### config.mk
export PLATFORM = ihp-sg13g2
export DESIGN_NAME = pulse_receiver
export DESIGN_NICKNAME = d
export VERILOG_FILES = /design/src/rtl/pulse_pkg.sv /design/src/rtl/pulse_sync_filter.sv /design/src/rtl/pulse_receiver.sv
export SDC_FILE = /design/constraint.sdc
export NUM_CORES = 1
export LEC_CHECK = 0
export BUFFER_PORTS_ARGS = -buffer_cell sg13g2_buf_2
export CAP_MARGIN = 5
export CORE_AREA = 18 18 94 97
export CTS_CLUSTER_DIAMETER = 80
export DETAILED_ROUTE_END_ITERATION = 10
export DIE_AREA = 0 0 112 115
export PLACE_DENSITY_LB_ADDON = 0.12
export REMOVE_ABC_BUFFERS = 1
export SYNTH_ARGS = -nofsm -noshare
export SYNTH_HDL_FRONTEND = slang
export SYNTH_SLANG_ARGS = --single-unit
### constraint.sdc
create_clock -name sys_clk -period 3.3 [get_ports sys_clk]
set_clock_uncertainty 0.2 [all_clocks]
set_input_delay 0.165 -clock sys_clk [delete_from_list [all_inputs] [get_ports sys_clk]]
set_output_delay 0.165 -clock sys_clk [all_outputs]
set_load 0.02 [all_outputs]
### src/rtl/pulse_pkg.sv
// Shared definitions for the pulse generator/receiver pair: FSM encodings,
// passive line level and counter width helper.
package pulse_pkg;

  typedef enum logic [1:0] {
    IDLE    = 2'd0,
    ARMED   = 2'd1,
    RECEIVE = 2'd2
  } state_t;

  // Idle level of the line: high when the pulse polarity is active-low.
  function automatic logic passive_lvl(input int active_low);
    return (active_low != 0);
  endfunction

  // Width able to hold 0..n inclusive.
  function automatic int cnt_w(input int n);
    return $clog2(n + 1);
  endfunction

endpackage

### src/rtl/pulse_sync_filter.sv
// Synchroniser and pulse qualifier: brings in_sig into the sys_clk domain and
// raises qual once per active run of at least MIN_PULSE_LEN samples.
module pulse_sync_filter
  import pulse_pkg::*;
#(
  parameter int SYNC_STAGES   = 2,
  parameter int MIN_PULSE_LEN = 1,
  parameter int ACTIVE_LOW    = 0
) (
  input  logic sys_clk,
  input  logic rst_n,
  input  logic in_sig,
  input  logic arm,
  output logic active,
  output logic qual
);

  localparam logic          PASSIVE = passive_lvl(ACTIVE_LOW);
  localparam int            RW      = cnt_w(MIN_PULSE_LEN);
  localparam logic [RW-1:0] RUN_MAX = RW'(MIN_PULSE_LEN);
  localparam logic [RW-1:0] RUN_HIT = RW'(MIN_PULSE_LEN - 1);

  logic [SYNC_STAGES-1:0] sync_q;
  logic [RW-1:0]          run;
  logic                   passive_seen;

  always_ff @(posedge sys_clk or negedge rst_n) begin
    if (!rst_n) sync_q <= {SYNC_STAGES{PASSIVE}};
    else        sync_q <= {sync_q[SYNC_STAGES-2:0], in_sig};
  end

  assign active = (sync_q[SYNC_STAGES-1] != PASSIVE);

  always_ff @(posedge sys_clk or negedge rst_n) begin
    if (!rst_n)              run <= '0;
    else if (!active)        run <= '0;
    else if (run != RUN_MAX) run <= run + 1'b1;
  end

  // A level already active when armed must go passive before it can count.
  always_ff @(posedge sys_clk or negedge rst_n) begin
    if (!rst_n)           passive_seen <= 1'b0;
    else if (arm || qual) passive_seen <= 1'b0;
    else if (!active)     passive_seen <= 1'b1;
  end

  assign qual = active && (run == RUN_HIT) && passive_seen;

endmodule

### src/rtl/pulse_receiver.sv
// Pulse train receiver: counts qualified pulses per armed frame, ends on count
// or inactivity timeout. PULSE_RECEIVER_PERIOD_MEASURE_EN adds period capture.
module pulse_receiver
  import pulse_pkg::*;
#(
  parameter int CYCLE_COUNT   = 8,
  parameter int TIMEOUT       = 64,
  parameter int MIN_PULSE_LEN = 1,
  parameter int SYNC_STAGES   = 2,
  parameter int ACTIVE_LOW    = 0,
  parameter int PERIOD_W      = 16
) (
  input  logic                          sys_clk,
  input  logic                          rst_n,
  input  logic                          in_sig,
  input  logic                          start,
  output logic                          busy,
  output logic                          edge_strb,
  output logic [cnt_w(CYCLE_COUNT)-1:0] pulse_cnt,
  output logic                          done_sig,
  output logic                          timeout_sig,
  output logic [PERIOD_W-1:0]           last_period
);

  localparam int            CW       = cnt_w(CYCLE_COUNT);
  localparam int            IW       = cnt_w(TIMEOUT);
  localparam logic [CW-1:0] CNT_MAX  = CW'(CYCLE_COUNT);
  localparam logic [IW-1:0] IDLE_MAX = IW'(TIMEOUT);
  localparam logic [IW-1:0] IDLE_HIT = IW'(TIMEOUT - 1);

  state_t        state, state_n;
  logic [CW-1:0] cnt_n;
  logic [IW-1:0] idle_ctr, idle_n;
  logic          done_n, tmo_n, strb_n;
  logic          fin, accept, active, qual;

  // fin marks the first cycle after a frame ends; start is not taken there.
  assign accept = (state == IDLE) && start && !fin;
  assign busy   = (state != IDLE);

  pulse_sync_filter #(
    .SYNC_STAGES  (SYNC_STAGES),
    .MIN_PULSE_LEN(MIN_PULSE_LEN),
    .ACTIVE_LOW   (ACTIVE_LOW)
  ) u_filt (
    .sys_clk(sys_clk),
    .rst_n  (rst_n),
    .in_sig (in_sig),
    .arm    (accept),
    .active (active),
    .qual   (qual)
  );

  always_comb begin
    state_n = state;
    cnt_n   = pulse_cnt;
    idle_n  = idle_ctr;
    done_n  = done_sig;
    tmo_n   = timeout_sig;
    strb_n  = 1'b0;
    case (state)
      IDLE: if (accept) begin
        done_n  = 1'b0;
        tmo_n   = 1'b0;
        cnt_n   = '0;
        state_n = ARMED;
      end
      ARMED: if (qual) begin
        strb_n  = 1'b1;
        cnt_n   = CW'(1);
        idle_n  = '0;
        state_n = RECEIVE;
      end
      RECEIVE: begin
        if (idle_ctr != IDLE_MAX) idle_n = idle_ctr + 1'b1;
        if (qual) begin
          idle_n = '0;
          if (pulse_cnt < CNT_MAX) begin
            strb_n = 1'b1;
            cnt_n  = pulse_cnt + 1'b1;
          end
        end
        // Completion is checked first so it wins over a coincident timeout.
        if (pulse_cnt == CNT_MAX && !active) begin
          done_n  = 1'b1;
          tmo_n   = 1'b0;
          state_n = IDLE;
        end else if (!qual && idle_ctr == IDLE_HIT) begin
          done_n  = 1'b1;
          tmo_n   = 1'b1;
          state_n = IDLE;
        end
      end
      default: state_n = IDLE;
    endcase
  end

  always_ff @(posedge sys_clk or negedge rst_n) begin
    if (!rst_n) begin
      state       <= IDLE;
      pulse_cnt   <= '0;
      idle_ctr    <= '0;
      done_sig    <= 1'b1;
      timeout_sig <= 1'b0;
      edge_strb   <= 1'b0;
      fin         <= 1'b0;
    end else begin
      state       <= state_n;
      pulse_cnt   <= cnt_n;
      idle_ctr    <= idle_n;
      done_sig    <= done_n;
      timeout_sig <= tmo_n;
      edge_strb   <= strb_n;
      fin         <= (state == RECEIVE) && (state_n == IDLE);
    end
  end

`ifdef PULSE_RECEIVER_PERIOD_MEASURE_EN
  logic [PERIOD_W-1:0] per_ctr;

  // Restart at 1 so the captured value equals the cycle distance.
  always_ff @(posedge sys_clk or negedge rst_n) begin
    if (!rst_n) begin
      per_ctr     <= '0;
      last_period <= '0;
    end else begin
      if (qual && state != IDLE) per_ctr <= PERIOD_W'(1);
      else if (per_ctr != '1)    per_ctr <= per_ctr + 1'b1;
      if (accept)                          last_period <= '0;
      else if (qual && state == RECEIVE)   last_period <= per_ctr;
    end
  end
`else
  assign last_period = '0;
`endif

endmodule

==> metrics.csv, run 1 <==
stage;metric;value;unit
floorplan;number of tap cells added at floorplan;0;
place;Place WS;1.91;ns
logic_synthesis;synthesized area;2290;sq um
floorplan;die span in y;115;microns
global_route;combined global-route utilization of all metal layers;0.0458;
route;total length of routed Metal4 wires;27;microns
global_route;antenna violations before repair;0;
floorplan;Starting Density;0.402;
route;number of remaining DRC errors;0;
floorplan;area of the die;12900;sq um
status;run status;finished clean;
global_route;GRT Residual Overflow;0;
place;routability-driven placement congestion ratio;0.522;
cells_and_area;top library cells by usage in the layout, fill and taps aside;21 x sg13g2_dfrbpq_1, 16 x sg13g2_tielo, 12 x sg13g2_a21oi_1, 12 x sg13g2_o21ai_1;
floorplan;Row Count;20;
sta;max-fanout violation count;0;
logic_synthesis;Cells after Synth;150;
global_route;global-route wire length before repair;6.26;mm
cells_and_area;total number of nets in the final design;175;
floorplan;Floorplan Core Area;5700;sq um
clock_tree;H-Tree Level Count;2;
setup_path;peak per-stage delay on the critical path;0.22;ns
clock_tree;number of buffers created by CTS;5;
route;Avg WL per Cell;22.6;microns
cells_and_area;most common library cell in the layout ignoring fill and taps;sg13g2_dfrbpq_1;
floorplan;die boundary width;112;microns
route;routed length on Metal2;2.07;mm
route;First DRT Iteration DRCs;68;
sta;relative slew slack;0.892;
sta;number of hold violations in the final report;0;
clock_tree;number of clock sinks seen by CTS;21;
clock_tree;clock transition at the registers of the reported paths;0.05;ns
setup_path;worst path cell trace;nand3b_1 > buf_1 > buf_1 > nand4_1 > a22oi_1 > a21o_1;
logic_synthesis;Synth Area per Inst;15.3;sq um
route;routed via count divided by cell count;5.91;
power;worst ir drop on vdd;0.00133;V
setup_path;kind of critical path;reg2reg;
place;Post-DP HPWL;2.99;mm
cells_and_area;fin cells;172;
logic_synthesis;post-synthesis register bit count;21;
setup_path;R2R depth;6;
setup_path;type of origin of the critical path;flip-flop;
sta;part of the cycle the worst path needs;0.430;
job;maximum capacitance violations;0;
cells_and_area;fraction of final layout cells with drive strength greater than 1;0.116;
route;post-route antenna net violation count;0;
clock_tree;maximum clock insertion buffer count;2;
cells_and_area;P&R area growth vs syn;6.81;%
route;Metal3 WL post-DR;1.78;mm
global_route;pin count of the biggest net entering global routing;9;
worst_hold_path;type of the tightest min-delay check;in2async;
power;standby leakage power;211;nW
logic_synthesis;distinct cell type count of the synthesized netlist;31;
setup_path;Worst Path Arrival;1.29;ns
route;router iterations before antenna repair;4;
place;count of input and output buffers;11;
sta;post-layout worst setup margin;1.88;ns
sta;RSZ-0062 raised after global routing;no;
logic_synthesis;portion of the post-synthesis area used by sequential elements;0.449;
setup_path;highest fanout seen on the critical path;8;
setup_path;nature of the critical path endpoint;flip-flop;
sta;slew at the pin closest to its max-slew limit;0.271;ns
sta;Max Freq;705;MHz
sta;final total negative setup slack;0;ns
clock_tree;clock latency of the later-clocked register in the worst-skew pair;0.19;ns
floorplan;number of top-level design ports;28;
clock_tree;Gates resized, CTS repair;0;
cells_and_area;antenna fix cells;0;
place;Post-Place Cells;162;
clock_tree;CTS tree;done;
cells_and_area;post-layout util;0.430;
route;final wirelength;3.88;mm
setup_path;cell occurring most often along the worst timing path;sg13g2_buf_1;
power;power density relative to cell area;306;nW/um^2
global_route;number of global-route vias before repair;1029;
route;count of vias placed by the detailed router;1017;
sta;Max Slew Vio Count;0;
clock_tree;Root Buffer;sg13g2_buf_4;
sta;shortest period the worst path allows;1.42;ns
setup_path;data required time of the worst path;3.18;ns
sta;Final setup violation count;0;
logic_synthesis;count of warnings emitted by yosys;1;
setup_path;standard cell with the maximum stage delay on the critical path;sg13g2_dfrbpq_1;
metal layers:
| metal | GRT usage | vias to the layer above | share of wire |
|---|---|---|---|
| Metal1 | - | 549 | - |
| Metal3 | 0.0753 | 8 | 0.46 |
| Metal4 | 0 | 0 | 0.0070 |
| Metal2 | 0.113 | 460 | 0.53 |
| Metal5 | 0 | - | 0 |
worst paths after layout:
path,endpoint,startpoint,slack (ns)
min reg2reg,u_filt.run,u_filt.sync_q[1],0.07
min,idle_ctr[3],rst_n,0.03
max,idle_ctr[5],u_filt.sync_q[1],1.88
max reg2reg,idle_ctr[5],u_filt.sync_q[1],1.88
max in group asynchronous,pulse_cnt[3],rst_n,2.57
min in group sys_clk,u_filt.run,u_filt.sync_q[1],0.07
state kept, by name, summed over array words and instances, names as in the netlist:
name and count:
timeout_sig 1, edge_strb 1, u_filt.run 1, done_sig 1
u_filt.passive_seen 1, state 2, u_filt.sync_q 2, idle_ctr 7
fin 1, pulse_cnt 4
cells by family after synthesis:
family / count (synthesis) / synth area share
mux: 2 / 0.0158
compound gates: 37 / 0.165
flops: 21 / 0.449
buf+inv: 31 / 0.124
other cells: 1 / 0.00317
simple gates: 58 / 0.242
area by class of cell:
type | instances | area [sq um]
Timing Repair Buffer | 23 | 205
Sequential cell | 21 | 1030
Fill cell | 365 | 3250
Clock buffer | 5 | 72.6
Clock inverter | 3 | 16.3
Inverter | 7 | 38.1
Multi-Input combinational cell | 97 | 971
Tie cell | 16 | 116
timing repair:
action,4_1_cts,5_1_grt
endpoints found under the hold margin,2,0
hold buffers,2,0
setup buffers,0,0
worst max-delay path: cells and delay by family, from the launching register on:
kind | cells | cell delay (ns)
simple gates | 2 | 0.28
flops | 1 | 0.22
compound gates | 2 | 0.29
buf+inv | 2 | 0.32
power breakdown:
group | switching (mW) | internal, mW
clock network | 0.0601 | 0.0586
logic | 0.120 | 0.0719
registers | 0.0348 | 0.404
synthesized netlist by cell type:
master	instances	share of area
sg13g2_nand4_1	3	0.014
sg13g2_nor4_2	1	0.0095
sg13g2_nor2_1	10	0.032
sg13g2_a21oi_1	12	0.048
sg13g2_nor2b_1	4	0.016
sg13g2_and2_1	4	0.016
sg13g2_or2_1	2	0.0079
sg13g2_and3_1	3	0.017
sg13g2_buf_1	17	0.054
sg13g2_and4_2	1	0.0071
sg13g2_mux2_1	2	0.016
sg13g2_nand2_1	11	0.035
sg13g2_nand3b_1	1	0.0055
sg13g2_a22oi_1	5	0.024
sg13g2_nand2b_1	4	0.016
sg13g2_tielo	1	0.0032
sg13g2_nand3_1	3	0.012
sg13g2_a221oi_1	3	0.019
sg13g2_and4_1	1	0.0063
sg13g2_nor3_2	1	0.0071
sg13g2_a21o_1	5	0.028
sg13g2_inv_1	7	0.017
sg13g2_buf_2	1	0.0040
sg13g2_nor4_1	2	0.0095
sg13g2_nor2b_2	1	0.0055
sg13g2_dfrbpq_1	21	0.45
sg13g2_o21ai_1	12	0.048
sg13g2_nor3_1	4	0.016
sg13g2_buf_8	3	0.031
sg13g2_buf_4	3	0.019
sg13g2_or3_1	2	0.011
stage by stage:
stage / instance area (sq um) / hold WS (ns) / power, mW
6_report: 2450 / 0.0309 / 0.750
5_1_grt: 2450 / 0.0212 / 0.794
4_1_cts: 2450 / 0.0270 / 0.753
3_5_place_dp: 2330 / -0.0158 / 0.632
3_3_place_gp: 2330 / -0.0134 / 0.633
2_1_floorplan: 2150 / -0.0164 / 0.563
(Power assumes the default switching activity.)
==> run 2: changes to the inputs <==
==> constraint.sdc (replaced) <==
create_clock -name sys_clk -period 1.3 [get_ports sys_clk]
set_clock_uncertainty 0.2 [all_clocks]
set_input_delay 0.065 -clock sys_clk [delete_from_list [all_inputs] [get_ports sys_clk]]
set_output_delay 0.065 -clock sys_clk [all_outputs]
set_load 0.02 [all_outputs]
==> metrics.csv, run 2 (same netlist as run 1, synthesis figures left out) <==
stage;metric;value;unit
clock_tree;clock transition at the registers of the reported paths;0.05;ns
setup_path;data required time of the worst path;1.17;ns
global_route;global-route wire length before repair;6.69;mm
power;clock power share;0.157;
setup_path;Worst Path Arrival;1.08;ns
route;count of vias placed by the detailed router;1068;
sta;Final setup violation count;0;
power;standby leakage power;205;nW
power;reported net switching power;0.562;mW
place;routability-driven placement congestion ratio;0.522;
floorplan;Starting Density;0.402;
setup_path;minimum setup slack among reg-to-reg paths;0.09;ns
global_route;number of global-route vias before repair;1088;
cells_and_area;Top Registers;idle_ctr x7, pulse_cnt x4;
route;First DRT Iteration DRCs;96;
floorplan;die boundary width;112;microns
sta;slew at the pin closest to its max-slew limit;0.269;ns
sta;part of the cycle the worst path needs;0.932;
clock_tree;clock latency of the later-clocked register in the worst-skew pair;0.20;ns
job;maximum capacitance violations;0;
cells_and_area;Finished Cell Area;2570;sq um
floorplan;Row Count;20;
cells_and_area;fraction of final layout cells with drive strength greater than 1;0.137;
power;power density relative to cell area;761;nW/um^2
place;placed instance area;2370;sq um
route;final wirelength;4.28;mm
floorplan;area of the die;12900;sq um
cells_and_area;total number of nets in the final design;185;
sta;RSZ-0062 raised after global routing;no;
clock_tree;H-Tree Level Count;2;
floorplan;Floorplan Core Area;5700;sq um
cells_and_area;antenna fix cells;0;
cells_and_area;post-layout util;0.451;
power;switching part of the total;0.287;
setup_path;type of origin of the critical path;flip-flop;
setup_path;R2R depth;5;
route;router iterations before antenna repair;4;
setup_path;cell class contributing the biggest share of worst-path delay;compound AO/OA/AOI/OAI gates;
setup_path;standard cell with the maximum stage delay on the critical path;sg13g2_dfrbpq_1;
clock_tree;number of clock sinks seen by CTS;21;
clock_tree;number of buffers created by CTS;5;
cells_and_area;top library cells by usage in the layout, fill and taps aside;20 x sg13g2_dfrbpq_1, 16 x sg13g2_tielo, 14 x sg13g2_buf_1;
global_route;pin count of the biggest net entering global routing;9;
setup_path;CP Buf/Inv Count;1;
global_route;antenna violations before repair;0;
power;sequential group share of total power;0.570;
cells_and_area;P&R area growth vs syn;12.0;%
global_route;GRT Residual Overflow;0;
setup_path;peak per-stage delay on the critical path;0.21;ns
power;Int Pwr;1.39;mW
setup_path;highest fanout seen on the critical path;4;
place;Post-Place Cells;165;
worst_hold_path;Hold Crit Depth;0;
worst_hold_path;hold path start;u_filt.sync_q[1];
global_route;combined global-route utilization of all metal layers;0.0488;
cells_and_area;Largest register FFs;7;
sta;relative slew slack;0.893;
clock_tree;Root Buffer;sg13g2_buf_4;
worst_hold_path;Hold Path End;u_filt.run;
sta;shortest period the worst path allows;1.21;ns
sta;max-fanout violation count;0;
setup_path;nature of the critical path endpoint;flip-flop;
setup_path;worst path cell trace;nand3b_1 > buf_4 > mux2_1 > o21ai_1 > a21oi_1;
route;post-route antenna net violation count;0;
sta;Hold Slack;0.0395;ns
place;count of input and output buffers;11;
clock_tree;CTS tree;done;
setup_path;kind of critical path;reg2reg;
worst_hold_path;type of the tightest min-delay check;reg2reg;
clock_tree;maximum clock insertion buffer count;2;
sta;final total negative setup slack;0;ns
route;Avg WL per Cell;23.5;microns
sta;number of hold violations in the final report;0;
sta;Max Freq;826;MHz
power;worst ir drop on vdd;0.00268;V
floorplan;die span in y;115;microns
cells_and_area;Reg with most FFs;idle_ctr;
setup_path;start of the worst register-to-register path;u_filt.sync_q[1];
setup_path;Reg-to-Reg End;pulse_cnt[1];
sta;Max Slew Vio Count;0;
floorplan;number of tap cells added at floorplan;0;
route;routed via count divided by cell count;5.87;
power;combinational share of power;0.273;
cells_and_area;most common library cell in the layout ignoring fill and taps;sg13g2_dfrbpq_1;
floorplan;number of top-level design ports;28;
route;number of remaining DRC errors;0;
cells_and_area;fin cells;182;
status;run status;finished clean;
place;Post-DP HPWL;3.24;mm
[run 2: cell types whose count changed in the layout (fill, tap and decap cells not counted), sizes merged]
cell         before  now
dlygate4sd3       2    4
buf              26   34
[run 2: layout make-up]
cell class | count | area (sq um)
repair buffers | 33 | 323
multi-input cells | 97 | 971
flip-flops and latches | 21 | 1030
fillers | 359 | 3130
inverters | 7 | 38.1
clock inverters | 3 | 16.3
clock buffers | 5 | 72.6
tie cells | 16 | 116
[run 2: worst max-delay path by stage]
stage                           startpoint            to  slack, ns  cells past startpoint
after floorplan           u_filt.sync_q[1]   idle_ctr[0]      0.002                      4
after global placement    u_filt.sync_q[1]  pulse_cnt[2]       0.10                      5
after detailed placement  u_filt.sync_q[1]  pulse_cnt[1]       0.03                      5
after CTS                 u_filt.sync_q[1]  pulse_cnt[1]       0.03                      5
after global routing                 start  pulse_cnt[1]      0.007                      6
final                     u_filt.sync_q[1]  pulse_cnt[1]       0.09                      5
[run 2: layer usage]
| layer | GRT usage | wire length (microns) | vias up |
|---|---|---|---|
| Metal2 | 0.126 | 2340 | 482 |
| Metal4 | 0 | 67 | 0 |
| Metal1 | - | - | 567 |
| Metal5 | 0 | 0 | - |
| Metal3 | 0.0762 | 1880 | 19 |
[run 2: power by group through the flow]
stage | registers (mW) | logic [mW] | clock network (mW)
finish | 1.12 | 0.533 | 0.306
global route | 1.13 | 0.594 | 0.346
CTS | 1.12 | 0.518 | 0.315
detailed placement | 1.13 | 0.508 | 0
global placement | 1.13 | 0.498 | 0
floorplan | 1.17 | 0.263 | 0
[run 2: repair_timing]
action | in CTS | in global routing
hold endpoints to repair | 8 | 0
hold buffers | 4 | 0
setup buffers | 0 | 5
resized for setup | 0 | 4
endpoints found under the setup margin | 0 | 5
[run 2: per-stage QoR]
stage | total power, mW | setup WS (ns)
2_1_floorplan | 1.43 | 0.00159
3_3_place_gp | 1.62 | 0.103
3_5_place_dp | 1.64 | 0.0329
4_1_cts | 1.95 | 0.0312
5_1_grt | 2.07 | 0.00745
6_report | 1.95 | 0.0889
[run 2: worst register-to-register path: cells and delay by family, from the launching register on]
| kind | cells | stage delay, ns |
|---|---|---|
| and+or+nand+nor | 1 | 0.16 |
| muxes | 1 | 0.13 |
| DFF | 1 | 0.21 |
| AOI/OAI and AO/OA | 2 | 0.27 |
| buffers and inverters | 1 | 0.13 |
==> run 3: changes to the inputs <==
--- a/config.mk
+++ b/config.mk
@@ -7,10 +7,10 @@
 export LEC_CHECK = 0
 export BUFFER_PORTS_ARGS = -buffer_cell sg13g2_buf_2
 export CAP_MARGIN = 5
-export CORE_AREA = 18 18 94 97
+export CORE_AREA = 18 18 115 118
 export CTS_CLUSTER_DIAMETER = 80
 export DETAILED_ROUTE_END_ITERATION = 10
-export DIE_AREA = 0 0 112 115
+export DIE_AREA = 0 0 133 136
 export PLACE_DENSITY_LB_ADDON = 0.12
 export REMOVE_ABC_BUFFERS = 1
 export SYNTH_ARGS = -nofsm -noshare
==> metrics.csv, run 3 (same netlist as run 1, synthesis figures left out) <==
stage;metric;value;unit
global_route;number of global-route vias before repair;1094;
cells_and_area;Reg with most FFs;idle_ctr;
status;run status;complete, but fails checks;
place;Post-DP HPWL;3.56;mm
clock_tree;Root Buffer;sg13g2_buf_4;
route;post-route antenna net violation count;0;
power;Int Pwr;1.37;mW
global_route;combined global-route utilization of all metal layers;0.0362;
route;Avg WL per Cell;25.3;microns
cells_and_area;Top Registers;idle_ctr x7, pulse_cnt x4;
floorplan;Starting Density;0.242;
status;violations in the final reports;negative hold slack;
route;final wirelength;4.47;mm
power;total power;1.94;mW
floorplan;Floorplan Core Area;9480;sq um
power;standby leakage power;440;nW
power;switching part of the total;0.292;
clock_tree;maximum clock insertion buffer count;2;
floorplan;die span in y;136;microns
sta;final total negative setup slack;0;ns
sta;RSZ-0062 raised after global routing;no;
floorplan;area of the die;18100;sq um
sta;Hold Slack;-0.00107;ns
cells_and_area;P&R area growth vs syn;8.87;%
setup_path;Worst Path Arrival;1.06;ns
setup_path;CP Buf/Inv Count;0;
worst_hold_path;Hold Path End;u_filt.sync_q[1];
floorplan;Row Count;26;
route;routed via count divided by cell count;5.98;
setup_path;start point of the critical path;idle_ctr[4];
sta;relative slew slack;0.896;
power;reported net switching power;0.566;mW
cells_and_area;top library cells by usage in the layout, fill and taps aside;21 x sg13g2_dfrbpq_1, 16 x sg13g2_tielo, 13 x sg13g2_buf_2, 13 x sg13g2_buf_1;
global_route;pin count of the biggest net entering global routing;9;
job;maximum capacitance violations;0;
sta;Max Slew Vio Count;0;
worst_hold_path;hold path start;u_filt.sync_q[0];
sta;shortest period the worst path allows;1.20;ns
power;clock power share;0.158;
route;router iterations before antenna repair;4;
sta;slew at the pin closest to its max-slew limit;0.260;ns
setup_path;nature of the critical path endpoint;flip-flop;
sta;post-layout worst setup margin;0.101;ns
sta;part of the cycle the worst path needs;0.923;
cells_and_area;post-layout util;0.263;
setup_path;worst path cell trace;and3_1 > nand4_1 > nand2b_1 > o21ai_1;
setup_path;highest fanout seen on the critical path;7;
power;combinational share of power;0.265;
cells_and_area;count of fill cells added during filler insertion;680;
setup_path;Reg-to-Reg End;timeout_sig;
setup_path;start of the worst register-to-register path;idle_ctr[4];
worst_hold_path;type of the tightest min-delay check;reg2reg;
setup_path;minimum setup slack among reg-to-reg paths;0.10;ns
place;count of input and output buffers;11;
power;sequential group share of total power;0.577;
sta;number of hold violations in the final report;1;
route;First DRT Iteration DRCs;45;
cells_and_area;total number of nets in the final design;180;
setup_path;cell class contributing the biggest share of worst-path delay;simple AND/OR/NAND/NOR gates;
setup_path;data required time of the worst path;1.16;ns
cells_and_area;fraction of final layout cells with drive strength greater than 1;0.136;
cells_and_area;most common library cell in the layout ignoring fill and taps;sg13g2_dfrbpq_1;
route;count of vias placed by the detailed router;1059;
clock_tree;clock transition at the registers of the reported paths;0.04;ns
place;Place WS;0.0837;ns
clock_tree;number of buffers created by CTS;5;
sta;Final setup violation count;0;
setup_path;standard cell with the maximum stage delay on the critical path;sg13g2_dfrbpq_1;
setup_path;type of origin of the critical path;flip-flop;
cells_and_area;area of the multi-input gates;978;sq um
clock_tree;number of clock sinks seen by CTS;21;
floorplan;die boundary width;133;microns
clock_tree;clock latency of the later-clocked register in the worst-skew pair;0.19;ns
place;routability-driven placement congestion ratio;0.445;
setup_path;peak per-stage delay on the critical path;0.27;ns
power;worst ir drop on vdd;0.00457;V
route;number of remaining DRC errors;0;
sta;max-fanout violation count;0;
cells_and_area;antenna fix cells;0;
cells_and_area;Largest register FFs;7;
sta;Max Freq;834;MHz
global_route;global-route wire length before repair;7.01;mm
floorplan;number of tap cells added at floorplan;0;
worst_hold_path;Hold Crit Depth;0;
clock_tree;H-Tree Level Count;2;
global_route;GRT Residual Overflow;0;
power;power density relative to cell area;776;nW/um^2
setup_path;kind of critical path;reg2reg;
global_route;antenna violations before repair;0;
clock_tree;CTS tree;done;
setup_path;R2R depth;4;
cells_and_area;register area;1030;sq um
floorplan;number of top-level design ports;28;
## run 3: worst max path at each step
stage / cells past startpoint / slack, ns / to
after global routing: 5 / 0.008 / idle_ctr[0]
after floorplan: 4 / 0.002 / idle_ctr[0]
after detailed placement: 6 / 0.08 / idle_ctr[6]
after CTS: 5 / 0.06 / idle_ctr[2]
after global placement: 4 / 0.11 / pulse_cnt[2]
final: 4 / 0.10 / timeout_sig
## run 3: final cells by class
type	instances	share of cell area
sequential	21	0.412
clock buffer	5	0.0291
inverter	7	0.0153
tie	16	0.0465
timing repair buffer	28	0.0982
clock inverter	3	0.00655
multi-input combinational	97	0.392
## run 3: through the flow
step | area, sq um | instances
6_report | 2490 | 177
5_1_grt | 2490 | 177
4_1_cts | 2480 | 177
3_5_place_dp | 2360 | 167
3_3_place_gp | 2360 | 167
2_1_floorplan | 2150 | 141
## run 3: per-layer routing
metal   wire length (microns)  vias to the layer above  part of all wire  GRT usage
Metal5                      0                        -                 0          0
Metal4                     26                        0            0.0058          0
Metal3                   1920                        6              0.43     0.0556
Metal2                   2520                      492              0.56     0.0946
Metal1                      -                      561                 -          -
## run 3: what timing repair did
action                                  in CTS  in global routing
setup buffers                                0                  0
resized for setup                            0                  4
endpoints found under the setup margin       0                  7
endpoints found under the hold margin        6                  0
hold buffers                                 2                  0
## run 3: power by group through the flow
stage | registers, mW | logic (mW) | clock network, mW
2_1_floorplan | 1.17 | 0.263 | 0
3_3_place_gp | 1.13 | 0.505 | 0
3_5_place_dp | 1.13 | 0.505 | 0
4_1_cts | 1.12 | 0.513 | 0.320
5_1_grt | 1.13 | 0.579 | 0.347
6_report | 1.12 | 0.514 | 0.306
